**config.mk**
```make
export PLATFORM = ihp-sg13g2
export DESIGN_NAME = apb_matmul_master_flat
export DESIGN_NICKNAME = d
export VERILOG_FILES = /design/src/rtl/apb_matmul_master_pkg.sv /design/src/rtl/apb_matmul_master_if.sv /design/src/rtl/apb_matmul_master_timeout_cnt.sv /design/src/rtl/apb_matmul_master.sv /design/src/flat_wrapper.sv
export SDC_FILE = /design/constraint.sdc
export NUM_CORES = 1
export LEC_CHECK = 0
export BUFFER_PORTS_ARGS = -buffer_cell sg13g2_buf_2
export CORE_UTILIZATION = 27
export DETAILED_ROUTE_END_ITERATION = 6
export GPL_TIMING_DRIVEN = 0
export PLACE_DENSITY = 0.5
export RECOVER_POWER = 25
export SYNTH_ARGS = -nofsm -noshare
export SYNTH_HDL_FRONTEND = slang
export SYNTH_HIERARCHICAL = 1
export SYNTH_SLANG_ARGS = --single-unit
```
**constraint.sdc**
```tcl
create_clock -name clk_i -period 1.8 [get_ports clk_i]
set_input_delay 0.27 -clock clk_i [delete_from_list [all_inputs] [get_ports clk_i]]
set_output_delay 0.27 -clock clk_i [all_outputs]
set_load 0.005 [all_outputs]
```
**src/rtl/apb_matmul_master_pkg.sv**
```systemverilog
// Shared types and default widths for the matmul APB initiator and target.
package matmul_apb_pkg;

  localparam int APB_BUS_WIDTH      = 64;
  localparam int APB_ADDR_WIDTH     = 32;
  localparam int APB_STRB_WIDTH     = APB_BUS_WIDTH / 8;
  localparam int APB_TIMEOUT_CYCLES = 16;

  typedef enum logic [2:0] {
    ST_IDLE,
    ST_WAIT_IDLE,
    ST_SETUP,
    ST_ACCESS,
    ST_RESP
  } apb_state_e;

  // Request/response held at the widest supported widths; the top slices them.
  typedef struct packed {
    logic                      write;
    logic                      wait_idle;
    logic [APB_ADDR_WIDTH-1:0] addr;
    logic [APB_BUS_WIDTH-1:0]  wdata;
    logic [APB_STRB_WIDTH-1:0] strb;
  } apb_req_t;

  typedef struct packed {
    logic [APB_BUS_WIDTH-1:0] rdata;
    logic                     err;
    logic                     timeout;
  } apb_rsp_t;

  // APB4: reads never carry byte strobes.
  function automatic logic [APB_STRB_WIDTH-1:0] apb4_strb(apb_req_t r);
    return r.write ? r.strb : '0;
  endfunction

endpackage

```
**src/rtl/apb_matmul_master_if.sv**
```systemverilog
// Request/response channels, APB bus and busy input of the matmul APB initiator.
interface apb_matmul_master_if #(
  parameter int BUS_WIDTH  = matmul_apb_pkg::APB_BUS_WIDTH,
  parameter int ADDR_WIDTH = matmul_apb_pkg::APB_ADDR_WIDTH,
  parameter int STRB_WIDTH = BUS_WIDTH / 8
) ();
  logic                  req_valid_i;
  logic                  req_ready_o;
  logic                  req_write_i;
  logic                  req_wait_idle_i;
  logic [ADDR_WIDTH-1:0] req_addr_i;
  logic [BUS_WIDTH-1:0]  req_wdata_i;
  logic [STRB_WIDTH-1:0] req_strb_i;

  logic                  rsp_valid_o;
  logic                  rsp_ready_i;
  logic [BUS_WIDTH-1:0]  rsp_rdata_o;
  logic                  rsp_err_o;
  logic                  rsp_timeout_o;

  logic                  psel_o;
  logic                  penable_o;
  logic                  pwrite_o;
  logic [ADDR_WIDTH-1:0] paddr_o;
  logic [BUS_WIDTH-1:0]  pwdata_o;
  logic [STRB_WIDTH-1:0] pstrb_o;
  logic                  pready_i;
  logic                  pslverr_i;
  logic [BUS_WIDTH-1:0]  prdata_i;

  logic                  busy_i;

  // The initiator block itself.
  modport master (
    input  req_valid_i, req_write_i, req_wait_idle_i, req_addr_i, req_wdata_i, req_strb_i,
    output req_ready_o,
    output rsp_valid_o, rsp_rdata_o, rsp_err_o, rsp_timeout_o,
    input  rsp_ready_i,
    output psel_o, penable_o, pwrite_o, paddr_o, pwdata_o, pstrb_o,
    input  pready_i, pslverr_i, prdata_i,
    input  busy_i
  );

  // Everything around it: sequencer, response consumer and APB target.
  modport slave (
    output req_valid_i, req_write_i, req_wait_idle_i, req_addr_i, req_wdata_i, req_strb_i,
    input  req_ready_o,
    input  rsp_valid_o, rsp_rdata_o, rsp_err_o, rsp_timeout_o,
    output rsp_ready_i,
    input  psel_o, penable_o, pwrite_o, paddr_o, pwdata_o, pstrb_o,
    output pready_i, pslverr_i, prdata_i,
    output busy_i
  );
endinterface

```
**src/rtl/apb_matmul_master_timeout_cnt.sv**
```systemverilog
// ACCESS-phase watchdog: counts wait states, flags when TIMEOUT_CYCLES is reached.
// Only instantiated when APB_TIMEOUT_EN is defined.
module apb_timeout_cnt #(
  parameter int TIMEOUT_CYCLES = 16
) (
  input  logic clk_i,
  input  logic rst_ni,
  input  logic clr_i,
  input  logic en_i,
  output logic expired_o
);
  localparam int CW = $clog2(TIMEOUT_CYCLES + 1);

  logic [CW-1:0] cnt_q, cnt_d;

  assign expired_o = (cnt_q == CW'(TIMEOUT_CYCLES));

  // Clear wins; saturate at the limit so the count never wraps.
  always_comb begin
    cnt_d = cnt_q;
    if (clr_i)                  cnt_d = '0;
    else if (en_i && !expired_o) cnt_d = cnt_q + CW'(1);
  end

  // Count register.
  always_ff @(posedge clk_i or negedge rst_ni) begin
    if (!rst_ni) cnt_q <= '0;
    else         cnt_q <= cnt_d;
  end
endmodule

```
**src/rtl/apb_matmul_master.sv**
```systemverilog
// APB initiator for the matmul accelerator: one SETUP/ACCESS transfer per
// request, optional hold until the accelerator is idle.
// Optional watchdog on the ACCESS phase: define APB_TIMEOUT_EN.
module apb_matmul_master
  import matmul_apb_pkg::*;
#(
  parameter int BUS_WIDTH      = APB_BUS_WIDTH,
  parameter int ADDR_WIDTH     = APB_ADDR_WIDTH,
  parameter int STRB_WIDTH     = BUS_WIDTH / 8,
  parameter int TIMEOUT_CYCLES = APB_TIMEOUT_CYCLES
) (
  input  logic                 clk_i,
  input  logic                 rst_ni,
  apb_matmul_master_if.master  bus
);

  apb_state_e state_q, state_d;
  apb_req_t   req_q, req_d;
  apb_rsp_t   rsp_q, rsp_d;
  logic       rdy_en_q;
  logic       tmo_abort;
  logic [APB_STRB_WIDTH-1:0] strb_gated;

`ifdef APB_TIMEOUT_EN
  logic tmo_expired;

  apb_timeout_cnt #(.TIMEOUT_CYCLES(TIMEOUT_CYCLES)) u_tmo (
    .clk_i     (clk_i),
    .rst_ni    (rst_ni),
    .clr_i     (state_q == ST_SETUP),
    .en_i      ((state_q == ST_ACCESS) && !bus.pready_i),
    .expired_o (tmo_expired)
  );

  // A late pready on the limit cycle still completes the transfer.
  assign tmo_abort = tmo_expired && !bus.pready_i;
`else
  wire unused_timeout_cycles = (TIMEOUT_CYCLES == 0);
  assign tmo_abort = 1'b0;
`endif

  // State, captured request and registered response.
  always_ff @(posedge clk_i or negedge rst_ni) begin
    if (!rst_ni) begin
      state_q  <= ST_IDLE;
      req_q    <= '0;
      rsp_q    <= '0;
      rdy_en_q <= 1'b0;
    end else begin
      state_q  <= state_d;
      req_q    <= req_d;
      rsp_q    <= rsp_d;
      rdy_en_q <= 1'b1;
    end
  end

  // Next state, request capture and response capture.
  always_comb begin
    state_d = state_q;
    req_d   = req_q;
    rsp_d   = rsp_q;
    unique case (state_q)
      ST_IDLE: begin
        if (bus.req_valid_i && rdy_en_q) begin
          req_d.write     = bus.req_write_i;
          req_d.wait_idle = bus.req_wait_idle_i;
          req_d.addr      = APB_ADDR_WIDTH'(bus.req_addr_i);
          req_d.wdata     = APB_BUS_WIDTH'(bus.req_wdata_i);
          req_d.strb      = APB_STRB_WIDTH'(bus.req_strb_i);
          state_d = (bus.req_wait_idle_i && bus.busy_i) ? ST_WAIT_IDLE : ST_SETUP;
        end
      end
      ST_WAIT_IDLE: if (!bus.busy_i) state_d = ST_SETUP;
      ST_SETUP:     state_d = ST_ACCESS;
      ST_ACCESS: begin
        if (bus.pready_i) begin
          rsp_d.rdata   = req_q.write ? '0 : APB_BUS_WIDTH'(bus.prdata_i);
          rsp_d.err     = bus.pslverr_i;
          rsp_d.timeout = 1'b0;
          state_d       = ST_RESP;
        end else if (tmo_abort) begin
          rsp_d.rdata   = '0;
          rsp_d.err     = 1'b1;
          rsp_d.timeout = 1'b1;
          state_d       = ST_RESP;
        end
      end
      ST_RESP:  if (bus.rsp_ready_i) state_d = ST_IDLE;
      default:  state_d = ST_IDLE;
    endcase
  end

  assign strb_gated = apb4_strb(req_q);

  // Ready is held low until the first clock after reset release.
  assign bus.req_ready_o   = rdy_en_q && (state_q == ST_IDLE);
  assign bus.psel_o        = (state_q == ST_SETUP) || (state_q == ST_ACCESS);
  assign bus.penable_o     = (state_q == ST_ACCESS);
  assign bus.pwrite_o      = req_q.write;
  assign bus.paddr_o       = req_q.addr[ADDR_WIDTH-1:0];
  assign bus.pwdata_o      = req_q.write ? req_q.wdata[BUS_WIDTH-1:0] : '0;
  assign bus.pstrb_o       = strb_gated[STRB_WIDTH-1:0];
  assign bus.rsp_valid_o   = (state_q == ST_RESP);
  assign bus.rsp_rdata_o   = rsp_q.rdata[BUS_WIDTH-1:0];
  assign bus.rsp_err_o     = rsp_q.err;
  assign bus.rsp_timeout_o = rsp_q.timeout;

endmodule

```
**src/flat_wrapper.sv**
```systemverilog
// flat-port wrapper written by rule: the top's interface ports become plain ports
module apb_matmul_master_flat import matmul_apb_pkg::*;
#(
  parameter int BUS_WIDTH      = APB_BUS_WIDTH,
  parameter int ADDR_WIDTH     = APB_ADDR_WIDTH,
  parameter int STRB_WIDTH     = BUS_WIDTH / 8,
  parameter int TIMEOUT_CYCLES = APB_TIMEOUT_CYCLES
)
  (clk_i, rst_ni, bus_req_valid_i, bus_req_write_i, bus_req_wait_idle_i, bus_req_addr_i, bus_req_wdata_i, bus_req_strb_i, bus_req_ready_o, bus_rsp_valid_o, bus_rsp_rdata_o, bus_rsp_err_o, bus_rsp_timeout_o, bus_rsp_ready_i, bus_psel_o, bus_penable_o, bus_pwrite_o, bus_paddr_o, bus_pwdata_o, bus_pstrb_o, bus_pready_i, bus_pslverr_i, bus_prdata_i, bus_busy_i);
  apb_matmul_master_if #(.BUS_WIDTH(BUS_WIDTH), .ADDR_WIDTH(ADDR_WIDTH), .STRB_WIDTH(STRB_WIDTH)) bus_i ();
  input  logic clk_i;
  input  logic rst_ni;
  input wire logic [$bits(bus_i.req_valid_i)-1:0] bus_req_valid_i;
  input wire logic [$bits(bus_i.req_write_i)-1:0] bus_req_write_i;
  input wire logic [$bits(bus_i.req_wait_idle_i)-1:0] bus_req_wait_idle_i;
  input wire logic [$bits(bus_i.req_addr_i)-1:0] bus_req_addr_i;
  input wire logic [$bits(bus_i.req_wdata_i)-1:0] bus_req_wdata_i;
  input wire logic [$bits(bus_i.req_strb_i)-1:0] bus_req_strb_i;
  output wire logic [$bits(bus_i.req_ready_o)-1:0] bus_req_ready_o;
  output wire logic [$bits(bus_i.rsp_valid_o)-1:0] bus_rsp_valid_o;
  output wire logic [$bits(bus_i.rsp_rdata_o)-1:0] bus_rsp_rdata_o;
  output wire logic [$bits(bus_i.rsp_err_o)-1:0] bus_rsp_err_o;
  output wire logic [$bits(bus_i.rsp_timeout_o)-1:0] bus_rsp_timeout_o;
  input wire logic [$bits(bus_i.rsp_ready_i)-1:0] bus_rsp_ready_i;
  output wire logic [$bits(bus_i.psel_o)-1:0] bus_psel_o;
  output wire logic [$bits(bus_i.penable_o)-1:0] bus_penable_o;
  output wire logic [$bits(bus_i.pwrite_o)-1:0] bus_pwrite_o;
  output wire logic [$bits(bus_i.paddr_o)-1:0] bus_paddr_o;
  output wire logic [$bits(bus_i.pwdata_o)-1:0] bus_pwdata_o;
  output wire logic [$bits(bus_i.pstrb_o)-1:0] bus_pstrb_o;
  input wire logic [$bits(bus_i.pready_i)-1:0] bus_pready_i;
  input wire logic [$bits(bus_i.pslverr_i)-1:0] bus_pslverr_i;
  input wire logic [$bits(bus_i.prdata_i)-1:0] bus_prdata_i;
  input wire logic [$bits(bus_i.busy_i)-1:0] bus_busy_i;
  assign bus_i.req_valid_i = bus_req_valid_i;
  assign bus_i.req_write_i = bus_req_write_i;
  assign bus_i.req_wait_idle_i = bus_req_wait_idle_i;
  assign bus_i.req_addr_i = bus_req_addr_i;
  assign bus_i.req_wdata_i = bus_req_wdata_i;
  assign bus_i.req_strb_i = bus_req_strb_i;
  assign bus_req_ready_o = bus_i.req_ready_o;
  assign bus_rsp_valid_o = bus_i.rsp_valid_o;
  assign bus_rsp_rdata_o = bus_i.rsp_rdata_o;
  assign bus_rsp_err_o = bus_i.rsp_err_o;
  assign bus_rsp_timeout_o = bus_i.rsp_timeout_o;
  assign bus_i.rsp_ready_i = bus_rsp_ready_i;
  assign bus_psel_o = bus_i.psel_o;
  assign bus_penable_o = bus_i.penable_o;
  assign bus_pwrite_o = bus_i.pwrite_o;
  assign bus_paddr_o = bus_i.paddr_o;
  assign bus_pwdata_o = bus_i.pwdata_o;
  assign bus_pstrb_o = bus_i.pstrb_o;
  assign bus_i.pready_i = bus_pready_i;
  assign bus_i.pslverr_i = bus_pslverr_i;
  assign bus_i.prdata_i = bus_prdata_i;
  assign bus_i.busy_i = bus_busy_i;
  apb_matmul_master #(.BUS_WIDTH(BUS_WIDTH), .ADDR_WIDTH(ADDR_WIDTH), .STRB_WIDTH(STRB_WIDTH), .TIMEOUT_CYCLES(TIMEOUT_CYCLES)) u_core (.clk_i(clk_i), .rst_ni(rst_ni), .bus(bus_i));
endmodule
```
Word level (Yosys, flattened, before mapping)
Cells that the tools add are included.
W data, S select, Z words.
- flip-flop bits (word level): 175
- bits of input ports: 177
- output and inout bits: 175
- eq/ne operators: 8
- multiplexer cells: 10
- reductions and logical operators: 8
- operators by type and width (operator ; number):
    $mux W64 ; 2
    $mux W66 ; 1
    $pmux W3 S5 ; 1
    $mux W3 ; 4
    $mux W8 ; 1
    $eq A3 B2 Y1 const B ; 2
    $ne A2 B1 Y1 const B ; 3
    $reduce_and A2 Y1 ; 2
    $reduce_and A4 Y1 ; 1
    $eq A3 B1 Y1 const B ; 1
    $eq A3 B3 Y1 const B ; 1
    $logic_and A1 B1 Y1 ; 3
    $logic_not A3 Y1 ; 1
    $mux W2 ; 1
    $ne A2 B2 Y1 const B ; 1
    $logic_or A1 B1 Y1 ; 1

Logic depth before layout (Yosys ltp)
Gate-level depths: netlist of the first run.
- word-level depth: 4
- mapped depth: 7

Worst setup path before layout of the first run
Ideal clock, no wire load.
- path kind: in2reg
- from: input bus_pready_i
- to: register u_core.rsp_q, in the netlist u_core/bus.rsp_rdata_o[24]
- setup time: 0.122 ns
- data arrival time: 0.831 ns
- path slack: 0.847 ns
- stages on the path: 5
- buffers on the path: 2
- cells stage by stage: nand3_1 -> nor2_2 -> buf_8 -> buf_8 -> mux2_1
- word-level cells in the longest chain between the ends: 1
- RTL lines (element ; line ; RTL):
    start: declaration ; flat_wrapper.sv:31 ; input wire logic [$bits(bus_i.pready_i)-1:0] bus_pready_i;
    $reduce_and A2 Y1 (no source line) ; -- ;
    end signal: assignment ; apb_matmul_master.sv:52 ; rsp_q <= rsp_d;
    end: declaration ; apb_matmul_master.sv:19 ; apb_rsp_t rsp_q, rsp_d;
Every way passes these cells.
A chain may end at the register's enable or synchronous reset.

Worst setup path in the final report of the first run
- from: register u_core.state_q[1]
- to: register u_core.rsp_q, in the netlist u_core/bus.rsp_rdata_o[53]
- word-level cells in the longest chain between the ends: 2
- RTL lines (element ; line ; RTL):
    start: declaration ; apb_matmul_master.sv:17 ; apb_state_e state_q, state_d;
    start signal: assignment ; apb_matmul_master.sv:50 ; state_q <= state_d;
    $eq A3 B2 Y1 ; apb_matmul_master.sv:62 ; unique case (state_q)
    $reduce_and A2 Y1 (no source line) ; -- ;
Every way passes these cells.

==> results of run 1 <==
power breakdown:
group / internal, uW / total [uW] / switching (uW)
sequential: 7810 / 8360 / 554
clock: 2660 / 4020 / 1350
combinational: 2800 / 4630 / 1830
flip-flops by register name (all words and copies together), names as in the netlist:
| name | flops |
|---|---|
| u_core/bus.paddr_o | 32 |
| u_core/bus.pwrite_o | 1 |
| u_core/bus.rsp_err_o | 1 |
| u_core/bus.rsp_rdata_o | 64 |
| u_core/rdy_en_q | 1 |
| u_core/req_q | 72 |
| u_core/state_q | 3 |
critical path, cell delays in order, from the launching register on:
cell	delay (ps)
dfrbpq_1	170
buf_4	100
nand3_1	120
nor2_2	150
buf_8	110
buf_1	280
buf_8	160
buf_1	220
mux2_1	210
worst max path at each step:
stage	from	endpoint	slack, ps	cells past startpoint
floorplan	bus_pready_i	u_core/bus.rsp_rdata_o[24]$_DFFE_PN0P_	850	5
finish	u_core/state_q[1]$_DFFE_PN0P_	u_core/bus.rsp_rdata_o[53]$_DFFE_PN0P_	160	8
global placement	rst_ni	u_core/bus.rsp_rdata_o[23]$_DFFE_PN0P_	-1060	1
detailed placement	bus_req_valid_i	u_core/req_q[46]$_DFFE_PN0P_	7	8
global route	u_core/bus.pwrite_o$_DFFE_PN0P_	bus_pwdata_o[62]	10	6
CTS	u_core/bus.pwrite_o$_DFFE_PN0P_	bus_pwdata_o[15]	3	6
metrics by stage:
stage	setup slack, ps	cell area (um^2)	setup TNS, ps	std cells
2_1_floorplan	847	14000	0	572
3_3_place_gp	-1060	17100	-171520	922
3_5_place_dp	6.70	17600	0	986
4_1_cts	2.75	19200	0	1049
5_1_grt	11.4	19200	0	1049
6_report	159	19200	0	1049
cells by family after synthesis:
logic type      Yosys count  share of synthesized area, %
mux                     171                          22.2
compound gates            4                         0.325
other cells               2                         0.104
buf+inv                  71                          6.47
flops                   174                          61.1
simple gates            150                          9.80
layout by cell type (no fill, tap or decap), types with 3 or more instances in the layout:
master / Yosys / routed
buf_2: 0 / 353
dfrbpq_1: 174 / 174
mux2_1: 171 / 171
buf_1: 48 / 105
and2_1: 76 / 76
nor2b_1: 65 / 65
buf_8: 5 / 38
buf_16: 6 / 22
inv_1: 1 / 15
buf_4: 11 / 15
nand3_1: 3 / 3
layout make-up:
class	count	area, um^2
tie cells	2	14.5
clock inverters	14	76.2
flip-flops and latches	174	8520
clock buffers	49	1500
multi-input cells	325	4520
fillers	3188	31400
plain buffers	70	898
inverters	1	5.44
repair buffers	414	3670
metal layers:
| layer | vias up | part of all wire [%] | track usage, % |
|---|---|---|---|
| Metal5 | - | 0.016 | 0 |
| Metal4 | 2 | 0.44 | 0.00626 |
| Metal3 | 29 | 51 | 13.0 |
| Metal2 | 2589 | 49 | 15.4 |
| Metal1 | 2969 | - | - |
==> results.sh, run 1 <==
export IMPL_drv_slew=0
export IMPL_hpwlAfterDp_mm=30.0
export IMPL_cts_made_buffers=49
export IMPL_rr_endpoint="u_core/bus.rsp_rdata_o[53]$_DFFE_PN0P_"
export IMPL_rsz0062_at_grt="false"
export IMPL_postRouteAntennaNets=0
export IMPL_layout_drive_gt1_share_pct=41.0
export IMPL_drt_total_wl_mm=37.5
export IMPL_fmax_mhz=609
export IMPL_whs_endpoint="u_core/req_q[47]$_DFFE_PN0P_"
export IMPL_rr_worst_depth=8
export IMPL_netlist_top_cells_count="dfrbpq_1, mux2_1, and2_1, nor2b_1, buf_1"
export IMPL_port_buffer_count=350
export IMPL_cts_root_buf="buf_8"
export IMPL_yosysMostFrequentCell="dfrbpq_1"
export IMPL_taps=0
export IMPL_dr_pass1_iters=4
export IMPL_diodes=0
export IMPL_tightest_slew_ps=327
export IMPL_io_pins=352
export IMPL_drt_iter0_drc=164
export IMPL_tritoncts="built"
export IMPL_period_minus_slack_ps=1640
export IMPL_relSlewSlack_pct=87.0
export IMPL_metal2_length_mm=18.3
export IMPL_grt_pass1_wl_mm=52.8
export IMPL_hp_start="bus_req_wdata_i[39]"
export IMPL_min_path_type="input pin to flip-flop"
export IMPL_cp_required_ps=2050
export IMPL_hold_slack_ps=88.6
export IMPL_violations="fanout limit"
export IMPL_coreArea_um2=50600
export IMPL_wl_metal3_mm=19.0
export IMPL_nets=1214
export IMPL_htree_levels=5
export IMPL_min_path_cells=2
export IMPL_rows=59
export IMPL_cts_setup_buffers=0
export IMPL_grt_max_degree=17
export IMPL_ir_drop_uv=10700
export IMPL_finalCritPeriodShare_pct=91.2
export IMPL_max_cap_violations=0
export IMPL_grt_pass1_vias=6505
export IMPL_power_per_cell_area_nw_per_um2=886
export IMPL_vias=5589
export IMPL_die_area_um2=68800
export IMPL_finalSetupViolations=0
export IMPL_drc=0
export IMPL_worstPathMaxFanout=8
export IMPL_synth_seq_cells=174
export IMPL_gp_congestion=0.586
export IMPL_hold_violations=0
export IMPL_yosysWarnings=4
export IMPL_synthesis_area_um2=14000
export IMPL_cts_resized=5
export IMPL_cts_hold_buffers_added=0
export IMPL_skew_ps=6.98
export IMPL_grtUsageTotal_pct=7.06
export IMPL_r2r_start="u_core/state_q[1]$_DFFE_PN0P_"
export IMPL_status="finished with violations"
export IMPL_synth_area_leader_cell="dfrbpq_1"
export IMPL_rrSetupSlack_ps=160
export IMPL_endpoint_kind="flip-flop"
export IMPL_die_w_um=262
export IMPL_avgViaCountPerCell=5.33
export IMPL_clk_pin_slew_ps=30
export IMPL_critical_path_class="flip-flop to flip-flop"
export IMPL_antenna_found_initial=0
export IMPL_worstSkewPairLatency_ps=370
export IMPL_synth_ff_type="dfrbpq_1"
export IMPL_power_uw=17000
export IMPL_syn_num_nets=749
export IMPL_synth_cells=572
export IMPL_critPathLaunchType="flip-flop"
export IMPL_overflow=0
export IMPL_drv_fanout=1
export IMPL_arrival_ps=1890
export IMPL_routedWlPerCell_um=35.7
export IMPL_ys_seq_area_share_pct=61.1
export IMPL_postLayoutCoreUtil_pct=37.9
export IMPL_yosysUniqueCellTypes=22
export IMPL_syn_area_per_cell_um2=24.4
export IMPL_wl_metal4_um=166
export IMPL_initial_core_util_pct=27.6
export IMPL_clk_path_buf_depth=3
export IMPL_p_leak_uw=2.11
export IMPL_cts_sinks=174
export IMPL_yosys_top_cells_area="dfrbpq_1, mux2_1, and2_1"
export IMPL_syn2layout_area_growth_pct=37.6
export IMPL_synth_top_cell_area_share_pct=61.1
export IMPL_die_y_um=262
Note: power is estimated with default switching activity, not from simulation.
==> run 2, diff against run 1 <==
REMOVE_ABC_BUFFERS = 1   (was unset)
==> run 2 against run 1 <==
  * The run still ends with fanout limit unresolved
  * Sequential share of layout area increased by 2.2 points
  * Non-clock buffer count decreased by 52
  * Clock power about the same
  * Worst hold slack improved by 6.4 ps
  * Count of clock-buffer cells in the layout unchanged
  * Sequential power increased by 0.5%
  * Sequential cell count unchanged
  * Power decreased by 3.4%
  * Final area decreased by 4.6%
  * Via count decreased by 3.2%
  * Largest cell class unchanged
==> results.sh, run 2 (synthesis gave the netlist of run 1 again) <==
export IMPL_coreArea_um2=50600
export IMPL_tightest_slew_ps=259
export IMPL_rows=59
export IMPL_grt_pass1_vias=6441
export IMPL_htree_levels=5
export IMPL_die_y_um=262
export IMPL_postRouteAntennaNets=0
export IMPL_critPathLaunch="u_core/bus.pwrite_o$_DFFE_PN0P_"
export IMPL_routedWlPerCell_um=35.6
export IMPL_largest_reg_flops=72
export IMPL_grtUsageTotal_pct=6.71
export IMPL_drt_iter0_drc=149
export IMPL_period_minus_slack_ps=1600
export IMPL_postLayoutCoreUtil_pct=36.2
export IMPL_min_path_cells=2
export IMPL_antenna_found_initial=0
export IMPL_hp_start="bus_req_wdata_i[48]"
export IMPL_p_leak_uw=2.15
export IMPL_slowest_delay_ps=220
export IMPL_drc=0
export IMPL_hpwlAfterDp_mm=28.4
export IMPL_clk_path_buf_depth=3
export IMPL_top_usage_layer="Metal2"
export IMPL_hold_slack_ps=95.0
export IMPL_wl_metal3_mm=19.2
export IMPL_max_cap_violations=0
export IMPL_path_buf_inv=5
export IMPL_grtUsagemetal4_pct=0.0188
export IMPL_dr_pass1_iters=4
export IMPL_io_pins=352
export IMPL_cp_required_ps=1530
export IMPL_diodes=0
export IMPL_arrival_ps=1330
export IMPL_crit_slowest_cell="dfrbpq_2"
export IMPL_critPathLaunchType="flip-flop"
export IMPL_min_path_type="input pin to flip-flop"
export IMPL_worstPathMaxFanout=8
export IMPL_gp_congestion=0.591
export IMPL_port_buffer_count=350
export IMPL_worstSkewPairLatency_ps=370
export IMPL_finalCritPeriodShare_pct=89.2
export IMPL_status="finished with violations"
export IMPL_drt_total_wl_mm=35.5
export IMPL_ir_drop_uv=8420
export IMPL_cp_cell_sequence="buf_4, buf_2, buf_2, buf_2, and2_1, buf_2"
export IMPL_die_area_um2=68800
export IMPL_cts_sinks=174
export IMPL_die_w_um=262
export IMPL_dp_cells=934
export IMPL_hold_violations=0
export IMPL_nets=1162
export IMPL_cts_root_buf="buf_8"
export IMPL_layout_common_cells="buf_2, dfrbpq_1, mux2_1"
export IMPL_instances_no_fill=997
export IMPL_mostFrequentLayoutCell="buf_2"
export IMPL_violations="fanout limit"
export IMPL_endpoint_kind="output port"
export IMPL_vias=5411
export IMPL_tritoncts="built"
export IMPL_syn2layout_area_growth_pct=31.3
export IMPL_clk_pin_slew_ps=30
export IMPL_wl_metal4_um=50
export IMPL_relSlewSlack_pct=89.7
export IMPL_layout_drive_gt1_share_pct=35.2
export IMPL_critical_path_depth=6
export IMPL_overflow=0
export IMPL_grtUsagemetal2_pct=13.6
export IMPL_gr_usage_metal3_pct=13.1
export IMPL_cts_made_buffers=49
export IMPL_metal2_length_mm=16.2
export IMPL_r2r_start="u_core/state_q[0]$_DFFE_PN0P_"
export IMPL_crit_family="buffers and inverters"
export IMPL_finalSetupViolations=0
export IMPL_cp_common_cell="buf_2"
export IMPL_drv_fanout=1
export IMPL_skew_ps=6.47
export IMPL_initial_core_util_pct=27.6
export IMPL_grt_max_degree=17
export IMPL_placed_area_um2=16800
export IMPL_grt_pass1_wl_mm=50.9
export IMPL_rsz0062_at_grt="false"
export IMPL_taps=0
export IMPL_rr_worst_depth=7
export IMPL_regMostFlops="u_core/req_q"
export IMPL_final_area_um2=18300
export IMPL_critical_path_class="flip-flop to output port"
export IMPL_fmax_mhz=623
export IMPL_power_per_cell_area_nw_per_um2=897
export IMPL_avgViaCountPerCell=5.43
export IMPL_drv_slew=0
## run 2: final timing paths
check,slack (ps),end
worst max-delay path,200,bus_pstrb_o[6]
worst min-delay path,100,u_core/req_q[56]$_DFFE_PN0P_
worst max register to register,200,u_core/req_q[3]$_DFFE_PN0P_
worst min register to register,310,u_core/bus.rsp_rdata_o[6]$_DFFE_PN0P_
max in group asynchronous,450,u_core/req_q[16]$_DFFE_PN0P_
min in group asynchronous,380,u_core/req_q[62]$_DFFE_PN0P_
## run 2: per-layer routing
layer	vias up	share of wire, %
Metal2	2538	46
Metal1	2857	-
Metal5	-	0
Metal3	16	54
Metal4	0	0.14
## run 2: report_power, final
group	internal [uW]	switching [uW]
logic	2380	1660
clock network	2660	1330
registers	7810	589
total	12800	3580
## run 2: area by class of cell
cell class	instances	area (um^2)
inverters	1	5.44
repair buffers	432	3680
clock buffers	49	1500
flip-flops and latches	174	8530
fillers	3207	32300
clock inverters	14	76.2
tie cells	2	14.5
multi-input cells	325	4520
## run 2: through the flow
stage	setup WS (ps)	power (uW)	setup TNS [ps]
after CTS	37.3	16800	0
after detailed placement	-35.3	12700	-645
after global placement	-4140	13000	-742150
after floorplan	-2370	10800	-253130
final	195	16400	0
after global routing	3.04	17300	0
## run 2: repair_timing
action	4_1_cts	5_1_grt
gates cloned	0	0
pin swaps	1	0
endpoints found under the hold margin	0	0
setup buffers	1	0
endpoints found under the setup margin	62	24
resized for setup	6	1
hold buffers	0	0
## run 2: worst register-to-register path, stage delays in order (launching register included)
cell	delay, ps
dfrbpq_1	250
nor3_2	80
nand3_1	60
buf_1	160
buf_1	200
buf_1	270
buf_1	270
mux2_1	210
